`config.mk`:
```
export PLATFORM = asap7
export DESIGN_NAME = instruction_fetch
export DESIGN_NICKNAME = d
export VERILOG_FILES = /design/src/rtl/macpu_fetch_pkg.sv /design/src/rtl/fetch_queue.sv /design/src/rtl/instruction_fetch.sv
export SDC_FILE = /design/constraint.sdc
export NUM_CORES = 1
export LEC_CHECK = 0
export ABC_AREA = 1
export ABC_CLOCK_PERIOD_IN_PS = 420
export BUFFER_PORTS_ARGS = -buffer_cell BUFx2_ASAP7_75t_R
export CAP_MARGIN = 25
export CORE_UTILIZATION = 36
export CORNER = BC
export DETAILED_ROUTE_END_ITERATION = 6
export GPL_ROUTABILITY_DRIVEN = 1
export PLACE_DENSITY = 0.57
export SYNTH_ARGS = -nofsm -noshare
export SYNTH_HDL_FRONTEND = slang
export SYNTH_SLANG_ARGS = --single-unit
```
`constraint.sdc`:
```
# times in ps, capacitances in fF
create_clock -name clk -period 420 [get_ports clk]
set_input_delay 63 -clock clk [delete_from_list [all_inputs] [get_ports clk]]
set_output_delay 63 -clock clk [all_outputs]
set_load 5 [all_outputs]
```
`src/rtl/macpu_fetch_pkg.sv`:
```
// rtl/macpu_fetch_pkg.sv - shared types and defaults for the instruction fetch stage
package macpu_fetch_pkg;

   // Default geometry; the address width has to track the PC width.
   localparam int ADDR_W_DEF = 16;
   localparam int DATA_W_DEF = 16;
   localparam int DEPTH_DEF  = 4;

   // Fetch controller states.
   typedef enum logic [1:0] {
      ST_IDLE  = 2'd0,
      ST_REQ   = 2'd1,
      ST_DRAIN = 2'd2
   } fetch_state_t;

   // Each queue entry carries the fetch address above the instruction word.
   function automatic int entry_width(input int addr_w, input int data_w);
      return addr_w + data_w;
   endfunction

   localparam int ENTRY_W_DEF = ADDR_W_DEF + DATA_W_DEF;

endpackage

```
`src/rtl/fetch_queue.sv`:
```
// rtl/fetch_queue.sv - prefetch FIFO with flush, occupancy count and registered head
module fetch_queue
   import macpu_fetch_pkg::*;
#(
   parameter  int WIDTH = ENTRY_W_DEF,
   parameter  int DEPTH = DEPTH_DEF,
   localparam int PTR_W = $clog2(DEPTH),
   localparam int CNT_W = PTR_W + 1
) (
   input  logic             clk,
   input  logic             n_rst,
   input  logic             flush,
   input  logic             enq,
   input  logic [WIDTH-1:0] enq_data,
   input  logic             deq,
   output logic [CNT_W-1:0] count,
   output logic [WIDTH-1:0] head
);

   logic [WIDTH-1:0] mem [DEPTH];
   logic [PTR_W-1:0] wr_ptr;
   logic [PTR_W-1:0] rd_ptr;
   logic [PTR_W-1:0] rd_ptr_n;
   logic [CNT_W-1:0] count_n;
   logic [WIDTH-1:0] head_n;

   // Next read pointer, occupancy and head word; a word written into the slot
   // that becomes the head this cycle is bypassed straight into the head register.
   always_comb begin
      rd_ptr_n = rd_ptr + PTR_W'(deq);
      count_n  = count + CNT_W'(enq) - CNT_W'(deq);
      head_n   = head;
      if (count_n != '0) begin
         if (enq && (wr_ptr == rd_ptr_n)) begin
            head_n = enq_data;
         end else begin
            head_n = mem[rd_ptr_n];
         end
      end
   end

   // Entry storage; only the write pointer slot is ever touched.
   always_ff @(posedge clk) begin
      if (enq && !flush) begin
         mem[wr_ptr] <= enq_data;
      end
   end

   // Pointers, count and head register; flush empties the queue at the edge.
   always_ff @(posedge clk or negedge n_rst) begin
      if (!n_rst) begin
         wr_ptr <= '0;
         rd_ptr <= '0;
         count  <= '0;
         head   <= '0;
      end else if (flush) begin
         wr_ptr <= '0;
         rd_ptr <= '0;
         count  <= '0;
         head   <= '0;
      end else begin
         wr_ptr <= wr_ptr + PTR_W'(enq);
         rd_ptr <= rd_ptr_n;
         count  <= count_n;
         head   <= head_n;
      end
   end

endmodule

```
`src/rtl/instruction_fetch.sv`:
```
// rtl/instruction_fetch.sv - fetch stage between program counter and decoder
module instruction_fetch
   import macpu_fetch_pkg::*;
#(
   parameter  int ADDR_W = ADDR_W_DEF,
   parameter  int DATA_W = DATA_W_DEF,
   parameter  int DEPTH  = DEPTH_DEF,
   localparam int CNT_W  = $clog2(DEPTH) + 1
) (
   input  logic              clk,
   input  logic              n_rst,
   input  logic [ADDR_W-1:0] i_pc_address,
   output logic              o_pc_address_en,
   output logic              o_pc_lock,
   input  logic              i_flush,
   output logic              o_mem_req,
   output logic [ADDR_W-1:0] o_mem_addr,
   input  logic              i_mem_ack,
   input  logic [DATA_W-1:0] i_mem_data,
   output logic              o_instr_valid,
   output logic [DATA_W-1:0] o_instr,
   output logic [ADDR_W-1:0] o_instr_addr,
   input  logic              i_instr_ready,
   output logic [CNT_W-1:0]  o_queue_count
);

   localparam int              ENTRY_W = entry_width(ADDR_W, DATA_W);
   localparam logic [CNT_W-1:0] FULL   = CNT_W'(DEPTH);

   fetch_state_t       state;
   fetch_state_t       state_n;
   logic [ADDR_W-1:0]  drain_addr;
   logic [CNT_W-1:0]   count;
   logic [CNT_W-1:0]   count_after_deq;
   logic [CNT_W-1:0]   count_after_both;
   logic [ENTRY_W-1:0] head;
   logic               deq;
   logic               enq;

   // The head is offered only when present and not being thrown away by a redirect.
   assign o_instr_valid    = (count != '0) && !i_flush;
   assign deq              = o_instr_valid && i_instr_ready;
   assign count_after_deq  = count - CNT_W'(deq);
   assign count_after_both = count + CNT_W'(1) - CNT_W'(deq);

   assign o_instr_addr  = head[ENTRY_W-1 -: ADDR_W];
   assign o_instr       = head[DATA_W-1:0];
   assign o_queue_count = count;

   // The PC address path is disabled while draining a stale request and in reset.
   assign o_pc_address_en = n_rst && (state != ST_DRAIN);

   // Next state and handshake outputs; the PC is released only on an accepted ack.
   always_comb begin
      state_n    = state;
      o_mem_req  = 1'b0;
      o_mem_addr = i_pc_address;
      o_pc_lock  = 1'b1;
      enq        = 1'b0;
      case (state)
         ST_IDLE: begin
            if (!i_flush && (count_after_deq < FULL)) begin
               state_n = ST_REQ;
            end
         end
         ST_REQ: begin
            o_mem_req = 1'b1;
            if (i_flush) begin
               state_n = i_mem_ack ? ST_IDLE : ST_DRAIN;
            end else if (i_mem_ack) begin
               enq       = 1'b1;
               o_pc_lock = 1'b0;
               if (!(count_after_both < FULL)) begin
                  state_n = ST_IDLE;
               end
            end
         end
         ST_DRAIN: begin
            o_mem_req  = 1'b1;
            o_mem_addr = drain_addr;
            if (i_mem_ack) begin
               state_n = ST_IDLE;
            end
         end
         default: begin
            state_n = ST_IDLE;
         end
      endcase
   end

   // State register.
   always_ff @(posedge clk or negedge n_rst) begin
      if (!n_rst) begin
         state <= ST_IDLE;
      end else begin
         state <= state_n;
      end
   end

   // Freeze the outstanding address when a redirect abandons a request mid-flight,
   // since the PC moves to the new target at the same edge.
   always_ff @(posedge clk or negedge n_rst) begin
      if (!n_rst) begin
         drain_addr <= '0;
      end else if ((state == ST_REQ) && i_flush && !i_mem_ack) begin
         drain_addr <= i_pc_address;
      end
   end

   fetch_queue #(
      .WIDTH (ENTRY_W),
      .DEPTH (DEPTH)
   ) u_queue (
      .clk      (clk),
      .n_rst    (n_rst),
      .flush    (i_flush),
      .enq      (enq),
      .enq_data ({i_pc_address, i_mem_data}),
      .deq      (deq),
      .count    (count),
      .head     (head)
   );

endmodule
```
`asap7_excerpts/config.mk`:
```
# From asap7/config.mk (excerpt)
# The design's config.mk overrides what is set with ?=.
export DONT_USE_CELLS          = *x1p*_ASAP7* *xp*_ASAP7*
export DONT_USE_CELLS          += SDF* ICG*
export IO_PLACER_H             ?= M4
export IO_PLACER_V             ?= M5
export PLACE_DENSITY ?= 0.60
export MIN_ROUTING_LAYER       ?= M2
export MIN_CLK_ROUTING_LAYER   ?= M4
export MAX_ROUTING_LAYER       ?= M7
```
`asap7_excerpts/tech.lef`:
```
# From asap7/lef/asap7_tech_1x_201209.lef (excerpt)
LAYER M2
  TYPE ROUTING ;
  DIRECTION HORIZONTAL ;
  WIDTH 0.018 ;
  PITCH 0.045 0.036 ;
END M2
LAYER M3
  TYPE ROUTING ;
  DIRECTION VERTICAL ;
  PITCH 0.036 ;
  WIDTH 0.018 ;
END M3
LAYER M4
  TYPE ROUTING ;
  DIRECTION HORIZONTAL ;
  PITCH 0.048 ;
  WIDTH 0.024 ;
END M4
LAYER M5
  TYPE ROUTING ;
  DIRECTION VERTICAL ;
  PITCH 0.048 ;
  WIDTH 0.024 ;
END M5
LAYER M6
  TYPE ROUTING ;
  DIRECTION HORIZONTAL ;
  PITCH 0.064 ;
  WIDTH 0.032 ;
END M6
LAYER M7
  TYPE ROUTING ;
  DIRECTION VERTICAL ;
  PITCH 0.064 ;
  WIDTH 0.032 ;
  TYPE ROUTING ;
  DIRECTION VERTICAL ;
END M7
# From asap7/lef/asap7sc7p5t_28_R_1x_220121a.lef (excerpt)
SITE asap7sc7p5t
  CLASS CORE ;
  SIZE 0.054 BY 0.270 ;
END asap7sc7p5t
```
`asap7_excerpts/setRC.tcl`:
```
# From asap7/setRC.tcl (excerpt)
# Resistance in kohm and capacitance in fF, per um of wire. Final timing uses extracted values instead.
set_layer_rc -layer M2 -resistance 4.62311E-02 -capacitance 1.84542E-01
set_layer_rc -layer M3 -resistance 3.63251E-02 -capacitance 1.53955E-01
set_layer_rc -layer M4 -resistance 2.03083E-02 -capacitance 1.89434E-01
set_layer_rc -layer M5 -resistance 1.93005E-02 -capacitance 1.71593E-01
set_layer_rc -layer M6 -resistance 1.18619E-02 -capacitance 1.76146E-01
set_layer_rc -layer M7 -resistance 1.25311E-02 -capacitance 1.47030E-01
set_wire_rc -signal -resistance 3.23151E-02 -capacitance 1.73323E-01
set_wire_rc -clock -resistance 5.13971E-02 -capacitance 1.44549E-01
```
`asap7_excerpts/cells.lib`:
```
/* An excerpt, not the whole library; the values are those that the flow read. Cells: for some kinds
   of gate, the type with the most total area after synthesis (run 1). It also covers part of the
   worst setup path after synthesis (run 1). Some of that path's arcs have their delay table, in
   full. All files have the units and conditions of the first. Everything else is left out. */
/* asap7/lib/NLDM/asap7sc7p5t_AO_RVT_FF_nldm_211120.lib.gz */
library (asap7sc7p5t_AO_RVT_FF_nldm_211120) {
  delay_model : table_lookup;
  capacitive_load_unit (1,ff);
  leakage_power_unit : "1pW";
  time_unit : "1ps";
  voltage_unit : "1V";
  input_threshold_pct_fall : 50;
  input_threshold_pct_rise : 50;
  nom_temperature : 0;
  nom_voltage : 0.77;
  output_threshold_pct_fall : 50;
  output_threshold_pct_rise : 50;
  slew_lower_threshold_pct_fall : 10;
  slew_lower_threshold_pct_rise : 10;
  slew_upper_threshold_pct_fall : 90;
  slew_upper_threshold_pct_rise : 90;
  operating_conditions (PVT_0P77V_0C) {
    process : 1;
    temperature : 0;
    voltage : 0.77;
  }
  cell (AO21x1_ASAP7_75t_R) {
    area : 0.08748;
    leakage_power () {
      value : 82.0151;
    }
    pin (Y) {
      direction : output;
      function : "(A1 * A2) + (B)";
    }
    pin (A1) {
      direction : input;
      capacitance : 0.620008;
    }
    pin (A2) {
      direction : input;
      capacitance : 0.634173;
    }
    pin (B) {
      direction : input;
      capacitance : 0.634463;
    }
  }
}
/* asap7/lib/NLDM/asap7sc7p5t_INVBUF_RVT_FF_nldm_220122.lib.gz */
library (asap7sc7p5t_INVBUF_RVT_FF_nldm_211120) {
  lu_table_template (delay_template_7x7_x1) {
    variable_1 : input_net_transition;
    variable_2 : total_output_net_capacitance;
  }
  cell (BUFx3_ASAP7_75t_R) {
    area : 0.08748;
    pin (Y) {
      direction : output;
      function : "A";
      timing () {
        related_pin : "A";
        timing_sense : positive_unate;
        timing_type : combinational;
        cell_rise (delay_template_7x7_x1) {
          index_1 ("5, 10, 20, 40, 80, 160, 320");
          index_2 ("1.44, 2.88, 5.76, 11.52, 23.04, 46.08, 92.16");
          values ( \
            "11.5991, 13.2707, 16.1685, 21.4832, 31.7658, 52.1587, 92.8633", \
            "13.1278, 14.7776, 17.6644, 22.9715, 33.2555, 53.6453, 94.3518", \
            "15.8255, 17.495, 20.3944, 25.6585, 35.9459, 56.3511, 97.0527", \
            "19.397, 21.1285, 24.0605, 29.4169, 39.6587, 60.0748, 100.767", \
            "24.01, 25.8579, 28.8689, 34.2457, 44.549, 64.9698, 105.804", \
            "29.7434, 31.8028, 35.0564, 40.4207, 50.6544, 71.1613, 111.883", \
            "36.184, 38.5544, 42.1955, 48.0169, 58.3653, 78.6883, 119.356" \
          );
        }
      }
    }
    pin (A) {
      direction : input;
      capacitance : 0.693513;
    }
  }
  cell (INVx1_ASAP7_75t_R) {
    area : 0.04374;
    pin (Y) {
      direction : output;
      function : "!A";
      timing () {
        related_pin : "A";
        timing_sense : negative_unate;
        timing_type : combinational;
        cell_rise (delay_template_7x7_x1) {
          index_1 ("5, 10, 20, 40, 80, 160, 320");
          index_2 ("0.72, 1.44, 2.88, 5.76, 11.52, 23.04, 46.08");
          values ( \
            "5.14806, 7.10554, 10.9386, 18.4988, 33.611, 63.8098, 124.057", \
            "6.61307, 8.77241, 12.5882, 20.1878, 35.2695, 65.3812, 125.717", \
            "8.68634, 11.5546, 16.0743, 23.6779, 38.7117, 68.7532, 129.057", \
            "11.5826, 15.3862, 21.4407, 30.6086, 45.8807, 76.0423, 136.01", \
            "15.5679, 20.7902, 28.861, 41.2033, 59.6935, 89.9615, 149.886", \
            "21.3729, 28.3053, 39.0587, 55.8996, 80.5968, 117.616, 178.899", \
            "30.1036, 39.2435, 53.6985, 75.924, 109.691, 159.007, 233.942" \
          );
        }
      }
    }
    pin (A) {
      direction : input;
      capacitance : 0.683716;
    }
  }
}
/* asap7/lib/NLDM/asap7sc7p5t_OA_RVT_FF_nldm_211120.lib.gz */
library (asap7sc7p5t_OA_RVT_FF_nldm_211120) {
  cell (OAI21x1_ASAP7_75t_R) {
    area : 0.11664;
    leakage_power () {
      value : 91.5746;
    }
    pin (Y) {
      direction : output;
      function : "(!A1 * !A2) + (!B)";
    }
    pin (A1) {
      direction : input;
      capacitance : 1.23921;
    }
    pin (A2) {
      direction : input;
      capacitance : 1.07892;
    }
    pin (B) {
      direction : input;
      capacitance : 1.37889;
    }
  }
}
/* asap7/lib/NLDM/asap7sc7p5t_SIMPLE_RVT_FF_nldm_211120.lib.gz */
library (asap7sc7p5t_SIMPLE_RVT_FF_nldm_250407) {
  cell (NAND2x1_ASAP7_75t_R) {
    area : 0.08748;
    cell_leakage_power : 73.0228;
    leakage_power () {
      value : 73.0228;
    }
    pin (Y) {
      direction : output;
      function : "(!A) + (!B)";
    }
    pin (A) {
      direction : input;
      capacitance : 1.07898;
    }
    pin (B) {
      direction : input;
      capacitance : 1.08055;
    }
  }
  cell (NOR2x1_ASAP7_75t_R) {
    area : 0.08748;
    cell_leakage_power : 45.8729;
    leakage_power () {
      value : 45.8729;
    }
    pin (Y) {
      direction : output;
      function : "(!A * !B)";
    }
    pin (A) {
      direction : input;
      capacitance : 1.08944;
    }
    pin (B) {
      direction : input;
      capacitance : 1.10419;
    }
  }
}
/* asap7/lib/NLDM/asap7sc7p5t_SEQ_RVT_FF_nldm_220123.lib */
library (asap7sc7p5t_SEQ_RVT_FF_nldm_220123) {
  cell (DFFHQNx1_ASAP7_75t_R) {
    area : 0.2916;
    leakage_power () {
      value : 150.698;
    }
    pin (QN) {
      direction : output;
      function : "IQN";
    }
    pin (CLK) {
      direction : input;
      capacitance : 0.52201;
    }
    pin (D) {
      direction : input;
      capacitance : 0.62135;
    }
    ff (IQN,IQNN) {
      clocked_on : "CLK";
      next_state : "!D";
    }
  }
}
```
Word level (Yosys, flattened, before mapping)

Memory sizes are Yosys's and may differ from the RTL's.
Index checks and enable logic that the tools add are counted.

Add/subtract/negate cells: 7
$lt $le $gt $ge: 2
Equality and inequality tests: 8
Muxes and demuxes: 23
Reductions and logical operators: 16

Operators by type and width:

| operator              | number |
|---|---|
| $mux W32              | 3 |
| $mux W16              | 1 |
| $mux W2               | 8 |
| $mux W1               | 9 |
| $sub A3 B1 Y3         | 3 |
| $logic_and A1 B1 Y1   | 8 |
| $lt A3 B3 Y1 const B  | 2 |
| $ne A2 B2 Y1 const B  | 3 |
| $ne A3 B3 Y1 const B  | 2 |
| $pmux W2 S3           | 1 |
| $reduce_bool A3 Y1    | 2 |
| $add A2 B1 Y2         | 2 |
| $reduce_and A4 Y1     | 1 |
| $add A3 B1 Y3         | 1 |
| $add A3 B1 Y3 const B | 1 |
| $mux W3               | 1 |
| $eq A2 B1 Y1 const B  | 1 |
| $eq A2 B2 Y1          | 1 |
| $eq A2 B2 Y1 const B  | 1 |
| $logic_not A1 Y1      | 2 |
| $logic_not A2 Y1      | 1 |
| $reduce_bool A2 Y1    | 1 |
| $reduce_or A2 Y1      | 1 |

Flip-flop bits (word level): 57
Bits in writable memories: 128
Word-level logic and storage cells: 63
Memories kept: 1

Memories:

| memory      | depth | width | rd ports | clocked after memory_dff | write ports | RTL line          | text |
|---|---|---|---|---|---|---|---|
| u_queue.mem | 4     | 32    | 1        | 0                        | 1           | fetch_queue.sv:20 | `logic [WIDTH-1:0] mem [DEPTH];` |

Longest topological paths before layout

Gate-level depths: netlist (run 1).

Depth in word-level cells: 9
Mapped depth: 14
Depth with buffers taken out: 12

Hierarchy

From an unflattened synthesis (run 1), not the netlist that was laid out.

Cell total of the unflattened synthesis: 1,084
Area total of the unflattened synthesis: 141.091 µm²

Modules (own cells, without submodules):

| module            | times used | cells each | area each (µm²) | sequential area each (µm²) |
|---|---|---|---|---|
| fetch_queue       | 1          | 932        | 123.449         | 52.109 |
| instruction_fetch | 1          | 152        | 17.642          | 6.823 |

Least setup slack after synthesis (run 1)

OpenSTA, ideal clock, no wires.

Path type: input to register
Start point: in i_flush
End point: reg u_queue.head[0]
Arrival time: 316.5 ps
Required time: 404.9 ps
Path slack: 88.3 ps
Stages on the path: 13
Path buffers: 3
Cells stage by stage: BUFx6f INVx4 AND3x1 BUFx2 INVx1 AO21x1 INVx1 FAx1 AND3x1 AOI21x1 BUFx3 OAI21x1 OAI21x1

Longest elaborated chain between the ends: 9
Elaborated cells on any way between the ends: 16

Ends and longest elaborated chain:

| element                                               | RTL line                | text |
|---|---|---|
| from (decl)                                           | instruction_fetch.sv:15 | `input logic i_flush,` |
| branches (longest 9 deep; another with $add A3 B1 Y3) | n/a                     |  |
| to (signal assigned)                                  | fetch_queue.sv:65       | `head <= head_n;` |
| to (decl)                                             | fetch_queue.sv:17       | `output logic [WIDTH-1:0] head` |

Parallel ways; which one is timed is not known. The select of a mux whose other input is x is not followed.
A chain may end at the register's enable or synchronous reset.

Final worst setup path (run 1)

Start point: reg u_queue.count[1]
End point: reg u_queue.head[10]

Longest elaborated chain between the ends: 9
Elaborated cells on any way between the ends: 14

Ends and longest elaborated chain:

| element                                                | RTL line          | text |
|---|---|---|
| from (decl)                                            | fetch_queue.sv:16 | `output logic [CNT_W-1:0] count,` |
| from (signal assigned)                                 | fetch_queue.sv:64 | `count <= count_n;` |
| branches (longest 9 deep; another with $mem_v2 Z4 W32) | n/a               |  |

Parallel ways; which one is timed is not known. The select of a mux whose other input is x is not followed.

The excerpt's cells in the synthesized netlist (run 1)

Instances and area:

| library cell     | number | area of all instances (µm²) |
|---|---|---|
| DFFHQNx1         | 128    | 37.325 |
| NOR2x1           | 252    | 22.045 |
| OAI21x1          | 135    | 15.746 |
| AO21x1           | 148    | 12.947 |
| NAND2x1          | 83     | 7.261 |
| INVx1            | 49     | 2.143 |
| BUFx3            | 13     | 1.137 |
| other types (23) | 247    | 41.028 |
| all cells        | 1,055  | 139.633 |

Slew, load and delay along the worst setup path after synthesis (run 1)

OpenSTA, ideal clock, no wires.

Path type: input to register
Input arrival: 63.0 ps

Arcs:

| library cell | timing arc | transitions  | slew at the input (ps) | output load (fF) | cell delay (ps) | output arrival (ps) |
|---|---|---|---|---|---|---|
| BUFx6f       | A to Y     | fall to fall | 0.0                    | 10.54            | 13.9            | 76.9 |
| INVx4        | A to Y     | fall to rise | 12.3                   | 6.45             | 9.8             | 86.6 |
| AND3x1       | C to Y     | rise to rise | 12.7                   | 0.58             | 17.6            | 104.3 |
| BUFx2        | A to Y     | rise to rise | 8.6                    | 6.67             | 21.6            | 125.8 |
| INVx1        | A to Y     | rise to fall | 22.6                   | 7.49             | 26.0            | 151.8 |
| AO21x1       | B to Y     | fall to fall | 39.6                   | 0.68             | 21.2            | 173.1 |
| INVx1        | A to Y     | fall to rise | 7.7                    | 1.65             | 8.6             | 181.7 |
| FAx1         | CI to SN   | rise to fall | 12.0                   | 1.74             | 41.1            | 222.8 |
| AND3x1       | C to Y     | fall to fall | 38.1                   | 1.82             | 22.6            | 245.4 |
| AOI21x1      | A1 to Y    | fall to rise | 11.9                   | 4.84             | 19.4            | 264.8 |
| BUFx3        | A to Y     | rise to rise | 33.3                   | 13.78            | 30.2            | 295.0 |
| OAI21x1      | B to Y     | rise to fall | 30.8                   | 1.08             | 12.2            | 307.2 |
| OAI21x1      | A2 to Y    | fall to rise | 14.6                   | 0.62             | 9.4             | 316.5 |

Arrival time: 316.5 ps
Required time: 404.9 ps
Path slack: 88.3 ps

==> out/qor.yml, run 1 <==
run_status:
  status: "complete, no violations"
synth:
  yosys.area.top_type: "DFFHQNx1"
  avgSynthCellArea_um2: 0.132
  synthDominantCellAreaShare_pct: 26.7
  syn_area_um2: 140
  syn-instance-count: 1055
  synth-main-ff-cell: "DFFHQNx1"
  async_flop_share_pct: 30.8
  ys_top_cells_by_area: "DFFHQNx1 27%, NOR2x1 16%, DFFASRHQNx1 15%, OAI21x1 11%, AO21x1 9.3%"
  synth_warnings: 1
  synth_cell_types: 30
  synth.most_common_cell: "NOR2x1"
  synth_common_cells: "252 x NOR2x1, 148 x AO21x1, 135 x OAI21x1, 128 x DFFHQNx1, 83 x NAND2x1"
  ys_ff_latch: 185
  yosysSeqAreaShare_pct: 42.2
critical_path:
  path_class: "flip-flop to flip-flop"
  crit_required_ps: 467
  rr_worst_depth: 12
  worstPathArrival_ps: 387
  start_kind: "flip-flop"
  critical_path_peak_fanout: 32
  worst_setup_path_end_kind: "flip-flop"
  reg2reg_to: "u_queue.head[10]$_DFFE_PN0P_"
  r2r_slack_ps: 80
  reg2reg_from: "u_queue.count[1]$_DFF_PN0_"
clock_network:
  cts_tree: "done"
  cts_sinks: 185
  hold_buffers: 0
  cts_resized: 0
  cts-root-buf: "BUFx4"
  cts_max_level: 4
  cts_buffers: 17
  path_clk_slew_ps: 15
  ctsLongestPathBuffers: 2
  cts_setup_buffers: 0
  insertion_delay_ps: 64
floorplan:
  start_util_pct: 36.5
  die_w_um: 21.7
  die_h_um: 21.7
  ioPinCount: 92
  rows: 72
  die_area_um2: 471
  core-area_um2: 382
global_routing:
  grt_max_degree: 66
  grt_pass1_vias: 8483
  grtUsageTotal_pct: 7.67
  overflow: 0
  grt_pass1_wl_mm: 4.61
sta:
  hold_viol_final: 0
  period_needed_ps: 340
  tns_ps: 0
  relSlewSlack_pct: 42.9
  finalSetupViolCount: 0
  slew_viol_final: 0
  finClkSkew_ps: 3.79
  worstMarginPinSlew_ps: 183
  rsz0062_at_grt: "false"
  max_freq_mhz: 2940
  fin_crit_sh_pct: 80.9
power_and_ir_drop:
  power_switching_mw: 1.28
  power_frac_seq_pct: 35.9
  vdd_drop_max_v: 0.00517
  power_density_mw_per_mm2: 20800
  internal_power_mw: 1.95
  pwr-share-clk_pct: 18.6
  p_total_mw: 3.23
  p_leak_nw: 86.4
  swShare_pct: 39.7
  power_frac_comb_pct: 45.4
place:
  port_buffers: 91
  hpwl_mm: 1.84
  place.gp.congestion: 0.522
detailed_routing:
  via_per_inst: 6.86
  drtIter0Drc: 170
  drcViolationCount: 0
  drt-wirelength-per-cell_um: 2.24
  detail-route-antenna-nets: 0
  vias: 9056
  firstDrtPassIters: 4
  wirelength_mm: 2.95
layout:
  drive_gt1_share_pct: 15.7
  fin_nets: 1202
  area_delta_synth_final_pct: 11.0
  n_antenna_cell: 0
hold_path:
  hp-class: "input port to async pin"
job:
  maxCapViolations: 0
[placed cells by master (no fill, tap or decap), drive strengths merged, types with 56 or more instances in the layout]
cell type  instances
NOR2             253
AO21             148
BUF              140
OAI21            135
DFFHQN           128
NAND2             86
AOI21             70
DFFASRHQN         57
TIEHI             57
INV               56
[worst max-delay path by stage]
stage,startpoint,end,slack (ps),cells past startpoint
2_1_floorplan,i_flush,u_queue.head[0]$_DFFE_PN0P_,88,13
3_3_place_gp,i_flush,u_queue.head[7]$_DFFE_PN0P_,60,12
3_5_place_dp,i_flush,u_queue.head[9]$_DFFE_PN0P_,54,12
4_1_cts,u_queue.count[1]$_DFF_PN0_,u_queue.head[9]$_DFFE_PN0P_,85,12
5_1_grt,u_queue.count[1]$_DFF_PN0_,u_queue.head[10]$_DFFE_PN0P_,67,12
6_report,u_queue.count[1]$_DFF_PN0_,u_queue.head[10]$_DFFE_PN0P_,80,12
[stage by stage]
stage / cell area, um^2 / cells / setup slack (ps) / utilization (%) / hold slack, ps
global route: 155 / 1321 / 66.7 / 40.5 / 7.23
global placement: 149 / 1288 / 60.2 / 39.0 / 49.9
detailed placement: 149 / 1288 / 54.0 / 39.0 / 49.8
CTS: 155 / 1320 / 85.1 / 40.5 / 10.9
finish: 155 / 1321 / 80.3 / 40.5 / 8.44
floorplan: 142 / 1111 / 88.3 / - / 46.1
[registers in the layout, summed over array words and instances (netlist names)]
signal,flops
u_queue.mem,128
u_queue.head,32
drain_addr,16
u_queue.count,3
state,2
u_queue.rd_ptr,2
u_queue.wr_ptr,2
[power groups by stage]
stage | clock (mW) | combinational, mW | sequential, mW
finish | 0.602 | 1.47 | 1.16
global route | 0.629 | 1.55 | 1.17
CTS | 0.610 | 1.47 | 1.16
detailed placement | 0 | 1.47 | 1.18
global placement | 0 | 1.46 | 1.18
floorplan | 0 | 1.27 | 1.17
[logic make-up after synthesis]
| logic type | count (synthesis) | synth area share (%) |
|---|---|---|
| simple gates | 360 | 23.1 |
| compound gates | 373 | 27.9 |
| buf+inv | 130 | 6.10 |
| flops | 185 | 42.2 |
| fa+ha+maj | 1 | 0.146 |
| other cells | 1 | 0.0313 |
| xor+xnor | 5 | 0.585 |
[metal layers]
| metal | wire length [um] | up-vias | track usage (%) | part of all wire, % |
|---|---|---|---|---|
| M7 | 0 | - | 0 | 0 |
| M6 | 0 | 0 | 0 | 0 |
| M5 | 66 | 0 | 1.92 | 2.2 |
| M4 | 171 | 72 | 1.91 | 5.8 |
| M3 | 1430 | 339 | 15.0 | 49 |
| M2 | 1280 | 5055 | 18.5 | 43 |
| M1 | - | 3590 | - | - |
[area by class of cell]
cell class / count / area (um^2)
well taps: 144 / 4.20
clock inverters: 4 / 0.292
tie cells: 57 / 2.49
inverters: 52 / 2.36
fillers: 1930 / 227
multi-input cells: 739 / 72.2
repair buffers: 112 / 9.11
flip-flops and latches: 185 / 58.9
clock buffers: 28 / 5.35
[critical path, stage by stage (launching register included)]
cell         delay (ps)
DFFASRHQNx1          63
NAND3x1              26
NAND3x1              16
NOR2x1               10
INVx1                16
AO21x1               20
INVx1                 9
FAx1                 46
AND3x1               24
AOI21x1              10
BUFx6f               30
OAI21x1              18
OAI21x1              11
Note: power is estimated with default switching activity, not from simulation.
==> run 2: changes to the inputs <==
ABC_CLOCK_PERIOD_IN_PS = 270   (was 420)
PLACE_DENSITY = 0.59   (was 0.57)
clock period = 270 ps   (was 420 ps; I/O delays follow)
==> run 2 against run 1 <==
Effect of this change:
- die area stayed put
- fmax is 26% higher
- first-iteration DRC count is 27% higher
- clock power is 73% higher
- worst hold slack worse by 1.3 ps
- critical path type unchanged
- critical endpoint is now u_queue.head[27]$_DFFE_PN0P_
==> out/qor.yml, run 2 (synthesis results as in run 1) <==
layout:
  final_common_cell: "NOR2x1"
  drive_gt1_share_pct: 21.8  # +6.1 points
  area_delta_synth_final_pct: 17.8
  regMostFlops: "u_queue.mem"
  final_area_um2: 165  # +6.2%
  largest_reg_flops: 128  # unchanged
  top_regs: "u_queue.mem x128, u_queue.head x32, drain_addr x16"
  n_antenna_cell: 0  # unchanged
  layout_common_cells: "251 x NOR2x1, 148 x AO21x1, 135 x OAI21x1"
  fin_nets: 1286  # +7.0%
  fin_util_pct: 43.1  # +2.5 points
critical_path:
  path_buf_inv: 4  # +1
  cp_top_family: "simple AND/OR/NAND/NOR gates"
  crit_cells: 13  # +1
  worst_setup_path_end_kind: "flip-flop"
  rr_worst_depth: 13  # +1
  cp-endpoint: "u_queue.head[27]$_DFFE_PN0P_"
  start_kind: "flip-flop"
  critPathMaxStageDelay_ps: 47  # -16 ps
  crit_start: "u_queue.count[0]$_DFF_PN0_"
  reg2reg_from: "u_queue.count[0]$_DFF_PN0_"
  critical_path_peak_fanout: 8  # -75%
  crit_required_ps: 318  # -149 ps
  worst_path_max_delay_cell: "DFFASRHQNx1"
  path_class: "flip-flop to flip-flop"
  reg2reg_to: "u_queue.head[27]$_DFFE_PN0P_"
  worstPathArrival_ps: 317  # -70 ps
  r2r_slack_ps: 0.9  # -79 ps
  path_cells: "NAND3x1, NAND3x1, NOR2x1, INVx2, AO21x1, INVx1, FAx1, AND3x2, AOI21x1, BUFx6f, BUFx6f, OAI21x1, OAI21x1"
place:
  postPlaceCellArea_um2: 153  # +2.5%
  place.gp.congestion: 0.536  # +2.6%
  hpwl_mm: 2.02  # +9.7%
  port_buffers: 91  # unchanged
sta:
  relSlewSlack_pct: 63.7  # +21 points
  finClkSkew_ps: 4.15  # +0.367 ps
  slew_viol_final: 0  # unchanged
  hold_viol_final: 0  # unchanged
  rsz0062_at_grt: "true"
  max_freq_mhz: 3720  # +26%
  tns_ps: 0  # unchanged
  fin_crit_sh_pct: 99.7  # +19 points
  worstMarginPinSlew_ps: 116  # -66.3 ps
  holdWs_ps: 7.15  # -1.29 ps
  finalSetupViolCount: 0  # unchanged
  period_needed_ps: 269  # -70.7 ps
detailed_routing:
  wirelength_mm: 3.12  # +5.5%
  detail-route-antenna-nets: 0  # unchanged
  firstDrtPassIters: 4  # unchanged
  via_per_inst: 6.84  # -0.21%
  vias: 9612  # +6.1%
  drt-wirelength-per-cell_um: 2.22  # -0.82%
  drtIter0Drc: 216  # +27%
  drcViolationCount: 0  # unchanged
clock_network:
  path_clk_slew_ps: 14  # about the same
  ctsLongestPathBuffers: 2  # unchanged
  cts_buffers: 17  # unchanged
  cts_max_level: 4  # unchanged
  cts_tree: "done"
  insertion_delay_ps: 65  # about the same
  cts_sinks: 185  # unchanged
  cts-root-buf: "BUFx4"
floorplan:
  core-area_um2: 382  # unchanged
  ioPinCount: 92  # unchanged
  die_w_um: 21.7  # unchanged
  die_area_um2: 471  # unchanged
  rows: 72  # unchanged
  die_h_um: 21.7  # unchanged
  start_util_pct: 36.5  # unchanged
global_routing:
  overflow: 0  # unchanged
  grt_max_degree: 58  # -12%
  grt_pass1_wl_mm: 4.79  # +4.0%
  grt_pass1_vias: 8967  # +5.7%
  grtUsageTotal_pct: 7.91  # +0.24 points
power_and_ir_drop:
  power_density_mw_per_mm2: 32300  # +55%
  power_switching_mw: 2.08  # +62%
  power_frac_seq_pct: 33.8  # -2.1 points
  swShare_pct: 39.0  # -0.64 points
  vdd_drop_max_v: 0.00792  # +53%
  internal_power_mw: 3.24  # +67%
  p_total_mw: 5.32  # +65%
  power_frac_comb_pct: 46.6  # +1.2 points
  p_leak_nw: 97.3  # +13%
  pwr-share-clk_pct: 19.5  # +0.9 points
hold_path:
  hp-class: "input port to flip-flop"
run_status:
  status: "complete, no violations"
job:
  maxCapViolations: 0  # unchanged
-- run 2: worst min path at each step --
stage | startpoint | endpoint | slack, ps | cells past startpoint
2_1_floorplan | n_rst | drain_addr[0]$_DFFE_PN0P_ | 24 | 0
3_3_place_gp | u_queue.head[11]$_DFFE_PN0P_ | u_queue.head[11]$_DFFE_PN0P_ | 49 | 3
3_5_place_dp | u_queue.head[13]$_DFFE_PN0P_ | u_queue.head[13]$_DFFE_PN0P_ | 49 | 3
4_1_cts | i_mem_data[4] | u_queue.mem[0][4]$_DFFE_PP_ | 5 | 3
5_1_grt | i_mem_data[2] | u_queue.mem[0][2]$_DFFE_PP_ | 4 | 3
6_report | i_mem_data[4] | u_queue.mem[1][4]$_DFFE_PP_ | 7 | 3
-- run 2: area by class of cell --
cell class                      count  area (um^2)
Fill cell                        1935          218
Tap cell                          144         4.20
Multi-Input combinational cell    739         72.5
Timing Repair Buffer              196         17.6
Clock inverter                      4        0.365
Inverter                           52         2.43
Clock buffer                       28         6.04
Sequential cell                   185         58.9
Tie cell                           57         2.49
-- run 2: layer usage --
metal  track usage (%)  vias to the layer above  wire, um
M1                   -                     3758         -
M2                19.1                     5428      1360
M3                15.7                      356      1510
M4                1.92                       70       184
M5                1.81                        0        63
M6                   0                        0         0
M7                   0                        -         0
-- run 2: metrics by stage --
step,setup WS [ps],cells
after floorplan,-18.7,1111
after global placement,-7.35,1320
after detailed placement,-11.1,1320
after CTS,0.773,1388
after global routing,-7.21,1405
final,0.942,1405
-- run 2: what timing repair did --
action                                 CTS  global route
endpoints found under the hold margin  161             0
pin swaps                                1             9
hold buffers                            34             0
setup buffers                            2            11
cloned                                   0             6
setup endpoints to repair               50            32
gates resized for setup                  5            27
-- run 2: worst register-to-register path: stages, from the launching register on --
cell and delay, ps:
DFFASRHQNx1 47, NAND3x1 20, NAND3x1 12, NOR2x1 12
INVx2 6, AO21x1 14, INVx1 9, FAx1 39
AND3x2 23, AOI21x1 10, BUFx6f 18, BUFx6f 23
OAI21x1 13, OAI21x1 10
-- run 2: power by group through the flow --
stage	logic [mW]	clock network, mW	registers [mW]
after floorplan	1.98	0	1.81
after CTS	2.40	1.05	1.80
after global placement	2.36	0	1.83
after global routing	2.60	1.08	1.82
after detailed placement	2.37	0	1.83
final	2.48	1.04	1.80
==> run 3: changes to the inputs <==
SETUP_SLACK_MARGIN = 5.0   (was default)
==> run 3 against run 2 <==
Effect of this change:
- total power about the same
- clock skew up 0.30 ps
- critical path depth unchanged
- clock power about the same
- cell area unchanged
- setup slack worse by 0.71 ps
- largest cell class unchanged
==> out/qor.yml, run 3 (synthesis results as in run 1) <==
floorplan:
  core-area_um2: 382  # unchanged
  die_area_um2: 471  # unchanged
  ioPinCount: 92  # unchanged
  rows: 72  # unchanged
  die_w_um: 21.7  # unchanged
  die_h_um: 21.7  # unchanged
  start_util_pct: 36.5  # unchanged
clock_network:
  cts_max_level: 4  # unchanged
  ctsLongestPathBuffers: 2  # unchanged
  cts_buffers: 17  # unchanged
  cts-root-buf: "BUFx4"
  cts_sinks: 185  # unchanged
  insertion_delay_ps: 65  # about the same
  path_clk_slew_ps: 14  # about the same
  cts_tree: "done"
detailed_routing:
  firstDrtPassIters: 4  # unchanged
  via_per_inst: 6.85  # +0.11%
  drt-wirelength-per-cell_um: 2.22  # +0.29%
  drtIter0Drc: 202  # -6.5%
  vias: 9623  # +0.11%
  wirelength_mm: 3.13  # +0.29%
  drcViolationCount: 0  # unchanged
  m4WireLength_um: 184  # unchanged
  m3_length_mm: 1.52  # +0.60%
  detail-route-antenna-nets: 0  # unchanged
  drt-m2-wl_mm: 1.36  # about the same
critical_path:
  path_class: "flip-flop to flip-flop"
  crit_required_ps: 318  # about the same
  critPathMaxStageDelay_ps: 46  # about the same
  critical_path_peak_fanout: 8  # unchanged
  cp_top_family: "simple AND/OR/NAND/NOR gates"
  path_cells: "NAND3x1, NAND3x1, NOR2x1, INVx2, AO21x1, INVx1, FAx1, AND3x2, AOI21x1, BUFx6f, BUFx6f, OAI21x1, OAI21x1"
  r2r_slack_ps: 0.2  # about the same
  worstPathArrival_ps: 318  # about the same
  worst_setup_path_end_kind: "flip-flop"
  path_buf_inv: 4  # unchanged
  start_kind: "flip-flop"
  worst_path_max_delay_cell: "DFFASRHQNx1"
power_and_ir_drop:
  power_frac_comb_pct: 46.6  # about the same
  internal_power_mw: 3.24  # about the same
  swShare_pct: 39.1  # about the same
  power_switching_mw: 2.08  # about the same
  power_density_mw_per_mm2: 32300  # about the same
  p_total_mw: 5.32  # about the same
  vdd_drop_max_v: 0.00836  # +5.5%
  p_leak_nw: 97.3  # unchanged
  pwr-share-clk_pct: 19.5  # about the same
  power_frac_seq_pct: 33.8  # about the same
global_routing:
  grt_pass1_wl_mm: 4.79  # about the same
  overflow: 0  # unchanged
  grt_max_degree: 58  # unchanged
  grtUsageTotal_pct: 7.91  # unchanged
  grt_pass1_vias: 8972  # +0.056%
sta:
  fin_ws_ps: 0.233  # -0.709 ps
  rsz0062_at_grt: "true"
  worstMarginPinSlew_ps: 116  # -0.147 ps
  fin_crit_sh_pct: 99.9  # +0.26 points
  tns_ps: 0  # unchanged
  period_needed_ps: 270  # +0.709 ps
  max_freq_mhz: 3710  # -0.26%
  hold_viol_final: 0  # unchanged
  finClkSkew_ps: 4.46  # +0.304 ps
  finalSetupViolCount: 0  # unchanged
  relSlewSlack_pct: 63.7  # about the same
  slew_viol_final: 0  # unchanged
layout:
  layout_common_cells: "251 x NOR2x1, 148 x AO21x1, 135 x OAI21x1"
  final_common_cell: "NOR2x1"
  n_antenna_cell: 0  # unchanged
  largest_reg_flops: 128  # unchanged
  fillers: 1935  # unchanged
  drive_gt1_share_pct: 21.8  # unchanged
  top_regs: "u_queue.mem x128, u_queue.head x32, drain_addr x16"
  regMostFlops: "u_queue.mem"
  area_delta_synth_final_pct: 17.8  # unchanged
  final_cells: 1405  # unchanged
  fin_nets: 1286  # unchanged
run_status:
  status: "complete, no violations"
place:
  hpwl_mm: 2.02  # unchanged
  place.gp.congestion: 0.536  # unchanged
  port_buffers: 91  # unchanged
  dp.cells: 1320  # unchanged
  place_ws_ps: -11.1  # unchanged
job:
  maxCapViolations: 0  # unchanged
hold_path:
  hp-class: "input port to flip-flop"
[run 3: final cells by class]
type,instances,area (um^2),area share [%]
tap,144,4.20,2.55
multi-input combinational,739,72.5,44.1
clock inverter,4,0.365,0.222
inverter,52,2.43,1.48
clock buffer,28,6.04,3.67
tie,57,2.49,1.52
sequential,185,58.9,35.8
timing repair buffer,196,17.6,10.7
[run 3: power groups by stage]
stage | sequential (mW) | clock [mW] | combinational, mW
floorplan | 1.81 | 0 | 1.98
global placement | 1.83 | 0 | 2.36
detailed placement | 1.83 | 0 | 2.37
CTS | 1.80 | 1.05 | 2.41
global route | 1.82 | 1.08 | 2.60
finish | 1.80 | 1.04 | 2.48
[run 3: what timing repair did]
action | CTS | global route
pin swaps | 1 | 9
setup endpoints to repair | 50 | 32
gates resized for setup | 9 | 23
gates cloned | 0 | 6
hold buffers | 34 | 0
setup buffers | 2 | 11
hold endpoints to repair | 162 | 0
[run 3: per-stage QoR]
step	util, %	area, um^2	hold slack, ps
3_3_place_gp	40.0	153	49.4
6_report	43.1	165	7.06
4_1_cts	42.4	162	4.60
5_1_grt	43.1	165	3.55
2_1_floorplan	-	142	23.6
3_5_place_dp	40.0	153	49.2
[run 3: metal layers]
layer | share of wire (%) | GRT usage [%]
M6 | 0 | 0
M2 | 44 | 19.1
M3 | 48 | 15.7
M4 | 5.9 | 1.92
M5 | 2.0 | 1.81
M7 | 0 | 0
[run 3: worst paths after layout]
| kind | start | to | cells after the start |
|---|---|---|---|
| setup / recovery | u_queue.count[0]$_DFF_PN0_ | u_queue.head[27]$_DFFE_PN0P_ | 13 |
| setup reg to reg | u_queue.count[0]$_DFF_PN0_ | u_queue.head[27]$_DFFE_PN0P_ | 13 |
| hold / removal | i_mem_data[4] | u_queue.mem[1][4]$_DFFE_PP_ | 3 |
| min in group asynchronous | n_rst | u_queue.head[29]$_DFFE_PN0P_ | 3 |
| max in group asynchronous | n_rst | u_queue.head[19]$_DFFE_PN0P_ | 3 |
| hold reg to reg | u_queue.head[13]$_DFFE_PN0P_ | u_queue.head[13]$_DFFE_PN0P_ | 3 |
[run 3: worst min-delay path, delay by kind of cell]
kind,cells,cell delay (ps)
AOI/OAI and AO/OA,1,16
buffers and inverters,2,27
